`config.mk`:
```
export PLATFORM = asap7
export DESIGN_NAME = uart_tx_fifo
export DESIGN_NICKNAME = d
export VERILOG_FILES = /design/src/rtl/uart_pkg.sv /design/src/rtl/uart_fifo_ram.sv /design/src/rtl/uart_tx_fifo.sv
export SDC_FILE = /design/constraint.sdc
export NUM_CORES = 1
export LEC_CHECK = 0
export ABC_AREA = 0
export BUFFER_PORTS_ARGS = -buffer_cell BUFx2_ASAP7_75t_R
export CAP_MARGIN = 20
export CORE_MARGIN = 0.5
export CORE_UTILIZATION = 50
export CORNER = TC
export CTS_BUF_LIST = BUFx8_ASAP7_75t_R BUFx16f_ASAP7_75t_R
export DETAILED_ROUTE_END_ITERATION = 8
export GPL_ROUTABILITY_DRIVEN = 0
export PLACE_DENSITY = 0.69
export SKIP_LAST_GASP = 1
export SYNTH_ARGS = -nofsm -noshare
export SYNTH_HDL_FRONTEND = slang
export SYNTH_HIERARCHICAL = 1
export SYNTH_MINIMUM_KEEP_SIZE = 0
export SYNTH_SLANG_ARGS = --single-unit
```
`constraint.sdc`:
```
# times in ps, capacitances in fF
create_clock -name clk -period 405 [get_ports clk]
set_input_delay 60.75 -clock clk [delete_from_list [all_inputs] [get_ports clk]]
set_output_delay 60.75 -clock clk [all_outputs]
set_load 1 [all_outputs]
```
`src/rtl/uart_pkg.sv`:
```
// Shared UART constants used by uart_tx, uart_rx and their FIFOs.
package uart_pkg;

  localparam int UART_DATA_W        = 8;
  localparam int UART_TX_FIFO_DEPTH = 16;

endpackage

```
`src/rtl/uart_fifo_ram.sv`:
```
// DEPTH x DW storage with a synchronous write port and an asynchronous read port.
// Contents are not reset; validity is tracked by the owning FIFO's pointers.
module uart_fifo_ram #(
  parameter int DEPTH = 16,
  parameter int DW    = 8,
  localparam int AW   = $clog2(DEPTH)
) (
  input  logic          clk,
  input  logic          i_we,
  input  logic [AW-1:0] i_waddr,
  input  logic [DW-1:0] i_wdata,
  input  logic [AW-1:0] i_raddr,
  output logic [DW-1:0] o_rdata
);

  logic [DW-1:0] r_mem [DEPTH];

  always_ff @(posedge clk) begin
    if (i_we) begin
      r_mem[i_waddr] <= i_wdata;
    end
  end

  assign o_rdata = r_mem[i_raddr];

endmodule

```
`src/rtl/uart_tx_fifo.sv`:
```
// First-word-fall-through transmit FIFO feeding uart_tx; level, overflow and synchronous flush.
// Optional low-level watermark interrupt enabled by defining UART_TX_FIFO_WMARK_EN.
module uart_tx_fifo
  import uart_pkg::*;
#(
  parameter int DEPTH = UART_TX_FIFO_DEPTH,
  parameter int DW    = UART_DATA_W,
  localparam int AW   = $clog2(DEPTH)
) (
  input  logic          clk,
  input  logic          rst_b,
  input  logic          wr_valid,
  input  logic [DW-1:0] wr_data,
  output logic          wr_ready,
  input  logic          flush,
  output logic          tx_valid,
  output logic [DW-1:0] tx_data,
  input  logic          tx_ready,
  output logic [AW:0]   level,
  output logic          full,
  output logic          empty,
`ifdef UART_TX_FIFO_WMARK_EN
  input  logic [AW:0]   cfg_wmark,
  output logic          irq_wmark,
`endif
  output logic          overflow
);

  logic [AW:0]   r_wr_ptr;
  logic [AW:0]   r_rd_ptr;
  logic          r_overflow;
  logic          w_full;
  logic          w_empty;
  logic          w_push;
  logic          w_pop;
  logic [DW-1:0] w_rd_data;

  // Extra pointer MSB distinguishes full from empty when the index bits match.
  assign w_empty = (r_wr_ptr == r_rd_ptr);
  assign w_full  = (r_wr_ptr[AW] != r_rd_ptr[AW]) &&
                   (r_wr_ptr[AW-1:0] == r_rd_ptr[AW-1:0]);

  assign w_push = wr_valid && !w_full && !flush;
  assign w_pop  = tx_ready && !w_empty && !flush;

  always_ff @(posedge clk or posedge rst_b) begin
    if (rst_b) begin
      r_wr_ptr   <= '0;
      r_rd_ptr   <= '0;
      r_overflow <= 1'b0;
    end else if (flush) begin
      r_wr_ptr   <= '0;
      r_rd_ptr   <= '0;
      r_overflow <= 1'b0;
    end else begin
      if (w_push) begin
        r_wr_ptr <= r_wr_ptr + 1'b1;
      end
      if (w_pop) begin
        r_rd_ptr <= r_rd_ptr + 1'b1;
      end
      if (wr_valid && w_full) begin
        r_overflow <= 1'b1;
      end
    end
  end

  uart_fifo_ram #(
    .DEPTH (DEPTH),
    .DW    (DW)
  ) u_ram (
    .clk     (clk),
    .i_we    (w_push),
    .i_waddr (r_wr_ptr[AW-1:0]),
    .i_wdata (wr_data),
    .i_raddr (r_rd_ptr[AW-1:0]),
    .o_rdata (w_rd_data)
  );

  // Head is forced to zero when empty so stale RAM never reaches uart_tx.
  assign tx_data  = w_empty ? '0 : w_rd_data;
  assign tx_valid = !w_empty;
  assign wr_ready = !w_full;
  assign full     = w_full;
  assign empty    = w_empty;
  assign level    = r_wr_ptr - r_rd_ptr;
  assign overflow = r_overflow;

`ifdef UART_TX_FIFO_WMARK_EN
  logic r_irq_wmark;

  always_ff @(posedge clk or posedge rst_b) begin
    if (rst_b) begin
      r_irq_wmark <= 1'b0;
    end else begin
      r_irq_wmark <= (level <= cfg_wmark) && !flush;
    end
  end

  assign irq_wmark = r_irq_wmark;
`endif

endmodule

```
* Word level (Yosys, flattened, before mapping)
Memories as Yosys holds them, arrays and structs flattened.
Cells that the tools add are included.
** Word-level totals
- Flip-flop bits (word level) :: 11
- Memory bits (writable) :: 128
- Input port bits :: 13
- Output and inout port bits :: 18
- Logic and storage cells :: 31
- Memories kept :: 1
** Memories
- u_ram.r_mem :: depth 16, bits a word 8, rd ports 1, clocked after Yosys merged registers in 0, write ports 1, RTL line uart_fifo_ram.sv:16 : logic [DW-1:0] r_mem [DEPTH];
** Operators by class
- $add $sub $neg :: 3
- Eq/ne operators :: 3
- Multiplexer cells :: 9
- Reductions and logical operators :: 12
** Operator list (count)
- two-way mux 5 bit :: 4
- adder 5 x 1 -> 5 bit, second input constant :: 2
- two-way mux 8 bit :: 1
- logical AND 1 bit :: 6
- nonzero test 2 bit :: 3
- equality test 5 bit :: 1
- subtractor 5 bit :: 1
- equality test 4 bit :: 1
- two-way mux 1 bit :: 4
- logical NOT 1 bit :: 3
- != test 1 bit :: 1

* Longest topological paths before layout
Gate-level depths: netlist (run 1).
- Depth after elaboration :: 7
- Mapped depth :: 10
- Mapped depth without buffers :: 8

* Modules after synthesis
The synthesis (run 1) kept the hierarchy.
** Modules (own cells, without submodules)
- uart_fifo_ram :: instances 1, cells an instance 694, area an instance 90.454 um2, seq. area each 37.325 um2
- uart_tx_fifo :: instances 1, cells an instance 91, area an instance 12.058 um2, seq. area each 4.170 um2

* Worst setup path after synthesis (run 1)
OpenSTA, ideal clock, no wires.
- Path kind :: flip-flop to flip-flop
- Start point :: register r_wr_ptr[1]
- End point :: memory u_ram.r_mem[0][5]
- Setup time :: 18.0 ps
- Arrival time :: 358.7 ps
- Data required time :: 387.0 ps
- Setup slack :: 28.4 ps
- Cell stages (with the launch flop) :: 11
- Buffers on the path :: 2
- Period minus slack after synthesis :: 376.6 ps
- Cell sequence :: DFFASRHQNx1 > XNOR2x1 > AND5x2 > INVx4 > AND3x2 > INVx2 > OR5x1 > BUFx3 > BUFx6f > NAND2x1 > OA21x2
** On the way
- Cells in the longest elaborated chain, start to end :: 7
** Ends and longest elaborated chain
- start, declared :: RTL line uart_tx_fifo.sv:29 : logic [AW:0] r_wr_ptr;
- start signal, assigned :: RTL line uart_tx_fifo.sv:57 : r_wr_ptr <= r_wr_ptr + 1'b1;
- equality test 4 bit :: RTL line uart_tx_fifo.sv:41 : (r_wr_ptr[AW-1:0] == r_rd_ptr[AW-1:0]);
- logical AND 1 bit :: RTL line uart_tx_fifo.sv:40 : assign w_full = (r_wr_ptr[AW] != r_rd_ptr[AW]) &&
- net full :: RTL line uart_tx_fifo.sv:20 : output logic full,
- logical NOT 1 bit
- net wr_ready :: RTL line uart_tx_fifo.sv:14 : output logic wr_ready,
- logical AND 1 bit (2 in a row) :: RTL line uart_tx_fifo.sv:43 : assign w_push = wr_valid && !w_full && !flush;
- net w_push :: RTL line uart_tx_fifo.sv:34 : logic w_push;
- two-way mux 1 bit :: RTL line uart_fifo_ram.sv:19 : if (i_we) begin
- two-way mux 1 bit (not written as such) :: RTL line uart_fifo_ram.sv:20 : r_mem[i_waddr] <= i_wdata;
- end, declared :: RTL line uart_fifo_ram.sv:16
The timed path passes the listed nets, and every way through them passes these cells.

* Final worst setup path (run 1)
- Start point :: register r_rd_ptr[1]
- End point :: output port tx_data[2]
** On the way
- Cells in the longest elaborated chain, start to end :: 2
- Elaborated cells between the ends (all ways) :: 3
- Those cells by class :: eq/ne: 1; mux: 1; memory: 1
** Ends and longest elaborated chain
- start, declared :: RTL line uart_tx_fifo.sv:30 : logic [AW:0] r_rd_ptr;
- start signal, assigned :: RTL line uart_tx_fifo.sv:60 : r_rd_ptr <= r_rd_ptr + 1'b1;
- memory read (16 x 8 bit)
- net w_rd_data[2] :: RTL line uart_tx_fifo.sv:36 : logic [DW-1:0] w_rd_data;
- two-way mux 8 bit :: RTL line uart_tx_fifo.sv:81 : assign tx_data = w_empty ? '0 : w_rd_data;
- end, declared :: RTL line uart_tx_fifo.sv:17 : output logic [DW-1:0] tx_data,
The timed path passes the listed nets, and every way through them passes these cells.

==> results of run 1 <==
==> critical path: stages (launching register included) <==
cell         delay (ps)
DFFASRHQNx1          70
INVx4                14
BUFx6f               23
BUFx10               29
OA211x2              42
OA33x2               44
AND2x2               23
AND2x2               19
BUFx2                19
==> what timing repair did <==
item,CTS,global route
pin swaps,5,7
setup endpoints to repair,11,11
gates resized for setup,36,2
gates cloned,10,0
setup buffers,7,0
==> layer usage <==
layer,wire length [um],track usage (%),part of all wire (%)
M2,847,26.9,41
M3,1010,22.3,48
M4,207,3.53,9.9
M5,24,1.83,1.2
M6,0,0,0
M7,0,0,0
==> worst max path at each step <==
stage	start	endpoint	slack, ps	depth (start not counted)
after detailed placement	r_rd_ptr[0]$_DFFE_PP0P_	level[4]	23	8
final	r_rd_ptr[1]$_DFFE_PP0P_	tx_data[2]	-30	8
after global routing	r_rd_ptr[1]$_DFFE_PP0P_	tx_data[2]	-31	9
after CTS	r_rd_ptr[1]$_DFFE_PP0P_	tx_data[4]	-20	9
after global placement	r_rd_ptr[0]$_DFFE_PP0P_	level[4]	27	8
after floorplan	r_wr_ptr[1]$_DFFE_PP0P_	u_ram/r_mem[0][5]$_DFFE_PP_	28	10
==> stage by stage <==
| step | area [um^2] | worst slack (ps) | setup TNS, ps |
|---|---|---|---|
| 2_1_floorplan | 103 | 28.4 | 0 |
| 6_report | 114 | -29.7 | -218 |
| 3_5_place_dp | 103 | 23.3 | 0 |
| 5_1_grt | 114 | -30.6 | -280 |
| 4_1_cts | 113 | -20.2 | -168 |
| 3_3_place_gp | 103 | 27.4 | 0 |
==> cell usage after synthesis, drive strengths merged <==
library cell / count / area, um^2
OA33: 16 / 2.33
OR4: 6 / 0.612
AND4: 2 / 0.204
OR5: 7 / 0.816
BUF: 66 / 7.80
OR3: 2 / 0.175
OA211: 64 / 7.46
DFFASRHQN: 11 / 4.17
AOI21: 1 / 0.117
MAJ: 2 / 0.262
AO21: 41 / 3.70
AO32: 2 / 0.233
DFFHQN: 128 / 37.3
XOR2: 1 / 0.160
AND3: 15 / 1.34
NAND3: 1 / 0.160
FA: 2 / 0.408
OA21: 96 / 9.80
NOR2: 36 / 3.15
AND2: 19 / 1.66
NOR3: 1 / 0.160
AND5: 2 / 0.583
INV: 88 / 3.99
OR2: 2 / 0.175
TIEHI: 1 / 0.0437
NAND2: 166 / 14.5
XNOR2: 7 / 1.14
==> final cells by class <==
class / count / share of cell area [%]
clock buffer: 23 / 5.86
tie: 11 / 0.424
multi-input combinational: 491 / 43.4
sequential: 139 / 36.6
clock inverter: 9 / 0.424
timing repair buffer: 72 / 7.10
tap: 104 / 2.67
inverter: 88 / 3.58
==> state kept, by name (all words and copies together) (netlist names) <==
register and cells:
u_ram/r_mem 128, r_rd_ptr 5, r_wr_ptr 5, overflow 1
==> cells by family (layout without fill, tap and decap cells) <==
family	after synthesis	after routing	share of synthesized area, %
AND/OR/NAND/NOR	259	259	23.0
other	1	11	0.0427
flip-flops	139	139	40.5
XOR/XNOR	8	8	1.27
adder cells (fa/ha/maj)	4	4	0.654
AO/OA/AOI/OAI	220	220	23.1
buffers and inverters	154	192	11.5
==> power by group through the flow <==
stage	registers, mW	clock network [mW]	logic, mW
finish	0.478	0.528	0.235
global route	0.479	0.546	0.245
CTS	0.478	0.530	0.234
detailed placement	0.488	0	0.214
global placement	0.487	0	0.213
floorplan	0.486	0	0.182
==> summary.md, run 1 <==
| Metric | Value |
|---|---|
| Initial cell density of the core | 51.2% |
| Seq cells post-synth | 139 |
| Hold Crit Class | in2async |
| Highest-count cells in the layout ignoring fill and taps | NAND2x1, DFFHQNx1, OA21x2 |
| Fin Hold WS | 5.33 ps |
| Clock latency on the worst-skew pair | 76 ps |
| CTS hold repair buffers | 0 |
| Total congestion overflow | 0 |
| Comb power frac | 19.0% |
| Yosys warning count | 33 |
| Net switching power | 303 uW |
| Synth Instances | 785 |
| Placed cells | slightly below 900 |
| Htree depth | 4 |
| # nets final | 835 |
| Worst setup EP type | output port |
| Multi-input logic area | 49.2 um^2 |
| Initial DRC Count | 179 |
| Synthesized area | between 100 and 150 um^2 |
| Pin count of the biggest net entering global routing | 33 |
| Fill count | 973 |
| Detailed-route wire length per cell | about 2.2 um |
| Ports | 31 |
| Reg-to-Reg End | u_ram/r_mem[6][2]$_DFFE_PP_ |
| Int Power | 938 uW |
| Failing checks | negative setup slack |
| PD cells | about 11,000 mW/mm^2 |
| DRC violation count after routing | 0 |
| Measured slew at the worst slew-check pin | 107 ps |
| N_diodes | 0 |
| Rel. slew slack | 66.7% |
| Die W | about 15 um |
| Final hold viol count | 0 |
| Clk Tree Root Cell | BUFx8 |
| CTS tree | built |
| First-pass GRT wire length | 3210 um |
| Fmax | 2300 MHz |
| Minimum clock period | 435 ps |
| FF-to-FF path depth | 10 |
| RSZ-0062 raised after global routing | true |
| Vias | 6,831 |
| Worst Path Required | 344 ps |
| Commonest non-fill, non-tap cell in the layout | NAND2x1 |
| FF-to-FF Start | r_rd_ptr[1]$_DFFE_PP0P_ |
| DP HPWL | 1230 um |
| Antenna Nets Post-Route | 0 |
| Max FO, Critical Path | 30 |
| Maximum capacitance violations | 0 |
| Synth cell types | 37 |
| Clock Path Buffers | 2 |
| LEAKAGE | 115 nW |
| Switching Share | 24.4% |
| Final non-filler cell total | 937 |
| Critical path arrival | 374 ps |
| Vias in the first global route | about 6,000 |
| Row count | 52 |
| Core area | ~200 um^2 |
| Startpoint Class | flip-flop |
| Final Slew Violations | 0 |
| Seq pwr share | 38.5% |
| WS Path Type | reg2out |
| Post-layout power | about 1.2 mW |
| Port-buffer cells | 30 |
| Worst vdd ir | 4.87 mV |
| Fin Clk Skew | 5.70 ps |
| Die Area | 235 um^2 |
| Clk pin slew, worst setup/hold paths | around 12 ps |
| # clock sinks | 139 |
| Via-per-instance ratio | 7.29 |
| Die Ht | 15.3 um |
| Share of layout cells above drive strength 1 | 39.1% |
| Clock share of power | 42.5% |
| Fin util | a little under three fifths |
| Mean post-synth cell area | 0.131 um^2 |
| # setup viols final | 11 |
| Storage element area | 41.5 um^2 |
| Total wire length | around 2100 um |
| Final critical-path setup slack | -29.7 ps |
| Reg2Reg Setup Slack | 16 ps |
| DRT Pass-1 Iters | 4 |
| Final worst path period share | 107% |
| GRT Total Usage | 11.2% |
| CTS Buf Count | 17 |
| Synth-to-Final Area Change | 10.7% |
| Post-synthesis sequential area ratio | 40.5% |
| Run status | complete, but fails checks |
Power figures use the tool's default switching activity.
==> run 2, diff against run 1 <==
REMOVE_ABC_BUFFERS = 1   (was unset)
SETUP_SLACK_MARGIN = 10.0   (was unset)
==> summary.md, run 2 (same netlist as run 1, synthesis figures left out) <==
| Metric | Value |
|---|---|
| Run status | complete, but fails checks |
| Failing checks | negative setup slack |
| Placed cells | 889 (+0.11%) |
| Final critical-path setup slack | -35.1 ps (-5.45 ps) |
| RSZ-0062 raised after global routing | true |
| Largest registers | u_ram/r_mem (128), r_rd_ptr (5), r_wr_ptr (5) |
| Minimum clock period | 440 ps (+5.45 ps) |
| Final Slew Violations | 0 (unchanged) |
| Hold Crit Class | in2async |
| Detailed-route wire length per cell | 2.17 um (-2.7%) |
| DP HPWL | 1240 um (+0.34%) |
| GRT Total Usage | 10.5% (-0.74 points) |
| Fmax | 2270 MHz (-1.2%) |
| Clk pin slew, worst setup/hold paths | 13 ps (about the same) |
| Fin Clk Skew | 5.95 ps (+0.251 ps) |
| Highest-count cells in the layout ignoring fill and taps | NAND2x1, DFFHQNx1, OA21x2 |
| Max FFs per register | 128 (unchanged) |
| Via-per-instance ratio | 7.40 (+1.5%) |
| Clk Tree Root Cell | BUFx8 |
| First-pass GRT wire length | 3040 um (-5.2%) |
| CTS tree | built |
| Max FO, Critical Path | 47 (+57%) |
| Rel. slew slack | 66.0% (-0.74 points) |
| Design area | 112 um^2 (-0.94%) |
| Final hold viol count | 0 (unchanged) |
| Total congestion overflow | 0 (unchanged) |
| Maximum capacitance violations | 0 (unchanged) |
| Post-layout power | 1.26 mW (+1.2%) |
| Initial DRC Count | 208 (+16%) |
| Switching Share | 25.2% (+0.84 points) |
| Seq pwr share | 38.0% (-0.5 points) |
| N_diodes | 0 (unchanged) |
| Antenna Nets Post-Route | 0 (unchanged) |
| Die Ht | 15.3 um (unchanged) |
| Clock share of power | 44.0% (+1.5 points) |
| # clock sinks | 139 (unchanged) |
| Share of layout cells above drive strength 1 | 38.9% (-0.23 points) |
| Synth-to-Final Area Change | 9.69% |
| Vias | 6,874 (+0.63%) |
| Int Power | 939 uW (about the same) |
| Fill count | 1,013 (+4.1%) |
| Fin Hold WS | 4.17 ps (-1.16 ps) |
| Worst vdd ir | 4.12 mV (-15%) |
| Net switching power | 317 uW (+4.6%) |
| Clock latency on the worst-skew pair | 78 ps (+2 ps) |
| Placed cell areas | 103 um^2 (about the same) |
| Row count | 52 (unchanged) |
| Commonest non-fill, non-tap cell in the layout | NAND2x1 |
| Total wire length | 2010 um (-3.5%) |
| LEAKAGE | 112 nW (-2.3%) |
| Measured slew at the worst slew-check pin | 109 ps (+2.37 ps) |
| Final non-filler cell total | 929 (-0.85%) |
| # nets final | 827 (-0.96%) |
| Ports | 31 (unchanged) |
| Comb power frac | 18.0% (-1.0 points) |
| DRT Pass-1 Iters | 4 (unchanged) |
| Core area | 200 um^2 (unchanged) |
| # setup viols final | 11 (unchanged) |
| Vias in the first global route | 6,014 (-2.1%) |
| PD cells | 11,200 mW/mm^2 (+2.1%) |
| Initial cell density of the core | 51.2% (unchanged) |
| Pin count of the biggest net entering global routing | 51 (+55%) |
| Worst Path Required | 344 ps (about the same) |
| Port-buffer cells | 30 (unchanged) |
| Clock Path Buffers | 2 (unchanged) |
| Worst setup EP type | output port |
| CTS Buf Count | 17 (unchanged) |
| Largest register by flop count | u_ram/r_mem |
| Die W | 15.3 um (unchanged) |
| Critical path arrival | 379 ps (+5 ps) |
| DRC violation count after routing | 0 (unchanged) |
| Final worst path period share | 109% (+1.3 points) |
| Htree depth | 4 (unchanged) |
| WS Path Type | reg2out |
| Startpoint Class | flip-flop |
| Die Area | 235 um^2 (unchanged) |
## run 2: cell types whose count changed in the layout (fill, tap and decap cells not counted), moves of 2 or more
cell	delta
BUFx16f	+2
BUFx2	-2
INVx5	+4
INVx1	-3
BUFx6f	-2
BUFx8	-4
BUFx10	-5
BUFx4f	+2
## run 2: worst max-delay path, cell delays in order (launching register included)
cell	delay (ps)
DFFASRHQNx1	71
INVx3	26
BUFx16f	30
NAND2x1	13
OA211x2	38
OA33x2	43
AND2x2	23
AND2x2	20
BUFx2	19
## run 2: cell type report
cell class	count	area (um^2)	share of cell area, %
multi-input combinational	491	49.2	43.7
sequential	139	41.5	36.9
timing repair buffer	64	6.74	5.99
clock buffer	21	6.59	5.86
inverter	88	4.04	3.59
tap	104	3.03	2.70
clock inverter	11	0.889	0.791
tie	11	0.481	0.428
## run 2: path summary, 6_finish.rpt
check | startpoint | endpoint | slack (ps) | cells after the start
min reg2reg | u_ram/r_mem[8][2]$_DFFE_PP_ | u_ram/r_mem[8][2]$_DFFE_PP_ | 66 | 2
max in group asynchronous | rst_b | r_wr_ptr[3]$_DFFE_PP0P_ | 371 | 2
min in group clk | flush | r_rd_ptr[2]$_DFFE_PP0P_ | 17 | 3
max reg2reg | r_rd_ptr[1]$_DFFE_PP0P_ | u_ram/r_mem[10][5]$_DFFE_PP_ | 17 | 10
min | rst_b | r_rd_ptr[3]$_DFFE_PP0P_ | 4 | 2
max | r_rd_ptr[1]$_DFFE_PP0P_ | tx_data[6] | -35 | 8
## run 2: what timing repair did
action | CTS | global route
setup buffers | 3 | 2
hold buffers | 0 | 0
cloned | 0 | 3
setup endpoints to repair | 12 | 20
gates resized for setup | 10 | 15
pin swaps | 1 | 3
## run 2: power by group through the flow
stage / sequential [mW] / clock, mW / combinational [mW]
4_1_cts: 0.477 / 0.556 / 0.219
2_1_floorplan: 0.485 / 0 / 0.167
5_1_grt: 0.478 / 0.569 / 0.235
3_5_place_dp: 0.488 / 0 / 0.213
6_report: 0.477 / 0.553 / 0.226
3_3_place_gp: 0.488 / 0 / 0.211
## run 2: stage by stage
| stage | setup slack (ps) | utilization [%] | TNS (ps) |
|---|---|---|---|
| after detailed placement | 25.9 | 51.4 | 0 |
| after global placement | 30.9 | 51.4 | 0 |
| after global routing | -34.8 | 56.2 | -343 |
| after floorplan | -395 | - | -4149 |
| final | -35.1 | 56.2 | -270 |
| after CTS | -22.2 | 55.5 | -172 |
## run 2: layer usage
layer  vias to the layer above  wire, um  track usage (%)
M5                           0        39             2.56
M1                        2649         -                -
M6                           0         0                0
M7                           -         0                0
M4                          35       169             2.43
M2                        3781       825             25.5
M3                         409       978             20.6
==> run 3, diff against run 2 <==
CORE_MARGIN = unset   (was 0.5)
==> summary.md, run 3 (same netlist as run 1, synthesis figures left out) <==
| Metric | Value |
|---|---|
| Run status | complete, but fails checks |
| Failing checks | negative setup slack |
| Fin Clk Skew | 7.06 ps (+1.12 ps) |
| M4 Wirelength | 190 um (+12%) |
| Final Slew Violations | 0 (unchanged) |
| Worst vdd ir | 4.37 mV (+6.1%) |
| Clk Tree Root Cell | BUFx8 |
| Die Ht | 16.3 um (+6.5%) |
| Share of layout cells above drive strength 1 | 38.9% (-0.047 points) |
| M2 WL | 815 um (-1.2%) |
| N_diodes | 0 (unchanged) |
| Port-buffer cells | 30 (unchanged) |
| Max FO, Critical Path | 18 (-62%) |
| GRT Total Usage | 9.28% (-1.2 points) |
| Vias | 6,866 (-0.12%) |
| # nets final | 828 (+0.12%) |
| CTS Buf Count | 17 (unchanged) |
| Minimum clock period | 431 ps (-9.41 ps) |
| # clock sinks | 139 (unchanged) |
| Initial cell density of the core | 51.2% (unchanged) |
| Largest register by flop count | u_ram/r_mem |
| Placed cells | 889 (unchanged) |
| Clock Path Buffers | 2 (unchanged) |
| Clock latency on the worst-skew pair | 79 ps (about the same) |
| Startpoint Class | flip-flop |
| Vias in the first global route | 6,239 (+3.7%) |
| Die Area | 266 um^2 (+13%) |
| Max FFs per register | 128 (unchanged) |
| DRC violation count after routing | 0 (unchanged) |
| Final non-filler cell total | 930 (+0.11%) |
| RSZ-0062 raised after global routing | true |
| Setup WS pre-CTS | 24.9 ps (-1.03 ps) |
| Total congestion overflow | 0 (unchanged) |
| Critical path arrival | 370 ps (-9 ps) |
| Placed cell areas | 103 um^2 (about the same) |
| # setup viols final | 11 (unchanged) |
| DP HPWL | 1330 um (+7.1%) |
| Final worst path period share | 106% (-2.3 points) |
| Hold Crit Class | in2async |
| CTS tree | built |
| Clk pin slew, worst setup/hold paths | 13 ps (about the same) |
| Htree depth | 4 (unchanged) |
| TNS Setup | -230 ps (+40.3 ps) |
| Rel. slew slack | 62.7% (-3.2 points) |
| PD cells | 11,200 mW/mm^2 (+0.14%) |
| Final hold viol count | 0 (unchanged) |
| Design area | 112 um^2 (-0.19%) |
| Antenna Nets Post-Route | 0 (unchanged) |
| Initial DRC Count | 215 (+3.4%) |
| WS Path Type | reg2out |
| DRT Pass-1 Iters | 4 (unchanged) |
| Worst setup EP type | output port |
| Row count | 52 (unchanged) |
| Highest-count cells in the layout ignoring fill and taps | NAND2x1, DFFHQNx1, OA21x2 |
| Commonest non-fill, non-tap cell in the layout | NAND2x1 |
| Maximum capacitance violations | 0 (unchanged) |
| Pin count of the biggest net entering global routing | 41 (-20%) |
| Die W | 16.3 um (+6.5%) |
| Fmax | 2320 MHz (+2.2%) |
| Total wire length | 2040 um (+1.2%) |
| Core area | 200 um^2 (unchanged) |
| Final critical-path setup slack | -25.7 ps (+9.41 ps) |
| Detailed-route wire length per cell | 2.19 um (+1.1%) |
| Synth-to-Final Area Change | 9.47% |
| Worst Path Required | 344 ps (about the same) |
| Measured slew at the worst slew-check pin | 119 ps (+10.4 ps) |
| Via-per-instance ratio | 7.38 (-0.22%) |
| LEAKAGE | 111 nW (-0.82%) |
| M3 Wirelength | 989 um (+1.1%) |
| First-pass GRT wire length | 3150 um (+3.6%) |
| Largest registers | u_ram/r_mem (128), r_rd_ptr (5), r_wr_ptr (5) |
| Ports | 31 (unchanged) |
-- run 3: cell count changes in the layout (fill, tap and decap cells not counted), moves of 2 or more --
cell     delta
INVx2       -2
BUFx3       -2
BUFx2       +2
BUFx12f     -4
BUFx10      +2
-- run 3: metal layers --
layer / global-route usage, % / vias up / share of wire [%]
M1: - / 2650 / -
M3: 18.6 / 395 / 49
M5: 2.26 / 2 / 1.9
M7: 0 / - / 0
M4: 2.88 / 36 / 9.3
M2: 21.5 / 3783 / 40
M6: 0 / 0 / 0.098
-- run 3: path summary, 6_finish.rpt --
path / slack (ps) / start / cells after the start / endpoint
max: -26 / r_rd_ptr[1]$_DFFE_PP0P_ / 8 / tx_data[0]
min: 5 / rst_b / 2 / r_rd_ptr[1]$_DFFE_PP0P_
max reg2reg: 19 / r_rd_ptr[1]$_DFFE_PP0P_ / 10 / u_ram/r_mem[10][4]$_DFFE_PP_
min reg2reg: 66 / u_ram/r_mem[5][5]$_DFFE_PP_ / 2 / u_ram/r_mem[5][5]$_DFFE_PP_
max in group asynchronous: 372 / rst_b / 2 / r_wr_ptr[2]$_DFFE_PP0P_
min in group clk: 16 / flush / 3 / r_rd_ptr[2]$_DFFE_PP0P_
-- run 3: timing repair --
action	4_1_cts	5_1_grt
setup buffers	5	1
pin swaps	1	0
hold buffers	0	0
cloned	1	2
setup endpoints to repair	11	26
gates resized for setup	8	9
-- run 3: area by class of cell --
class,instances,area (um^2)
Tie cell,11,0.481
Sequential cell,139,41.5
Inverter,88,4.04
Timing Repair Buffer,65,6.50
Fill cell,965,87.9
Multi-Input combinational cell,491,49.2
Clock buffer,21,6.59
Clock inverter,11,0.904
Tap cell,104,3.03
-- run 3: metrics by stage --
stage / hold slack [ps] / utilization, % / total power [mW]
final: 4.92 / 56.1 / 1.25
after global routing: 5.96 / 56.1 / 1.28
after CTS: 6.48 / 55.7 / 1.25
after detailed placement: 65.2 / 51.5 / 0.701
after global placement: 65.5 / 51.5 / 0.700
after floorplan: 62.3 / - / 0.652
-- run 3: where the power goes --
part / total (mW) / internal (mW) / leakage (nW) / switching, mW
clock: 0.554 / 0.357 / 11.5 / 0.197
combinational: 0.223 / 0.130 / 70.4 / 0.0936
sequential: 0.478 / 0.452 / 29.2 / 0.0259
total: 1.25 / 0.938 / 111 / 0.316
-- run 3: critical path, stage by stage, from the launching register on --
cell	delay [ps]
DFFASRHQNx1	69
INVx3	32
BUFx6f	35
NAND2x1	12
OA211x2	36
OA33x2	40
AND2x2	23
AND2x2	20
BUFx2	19
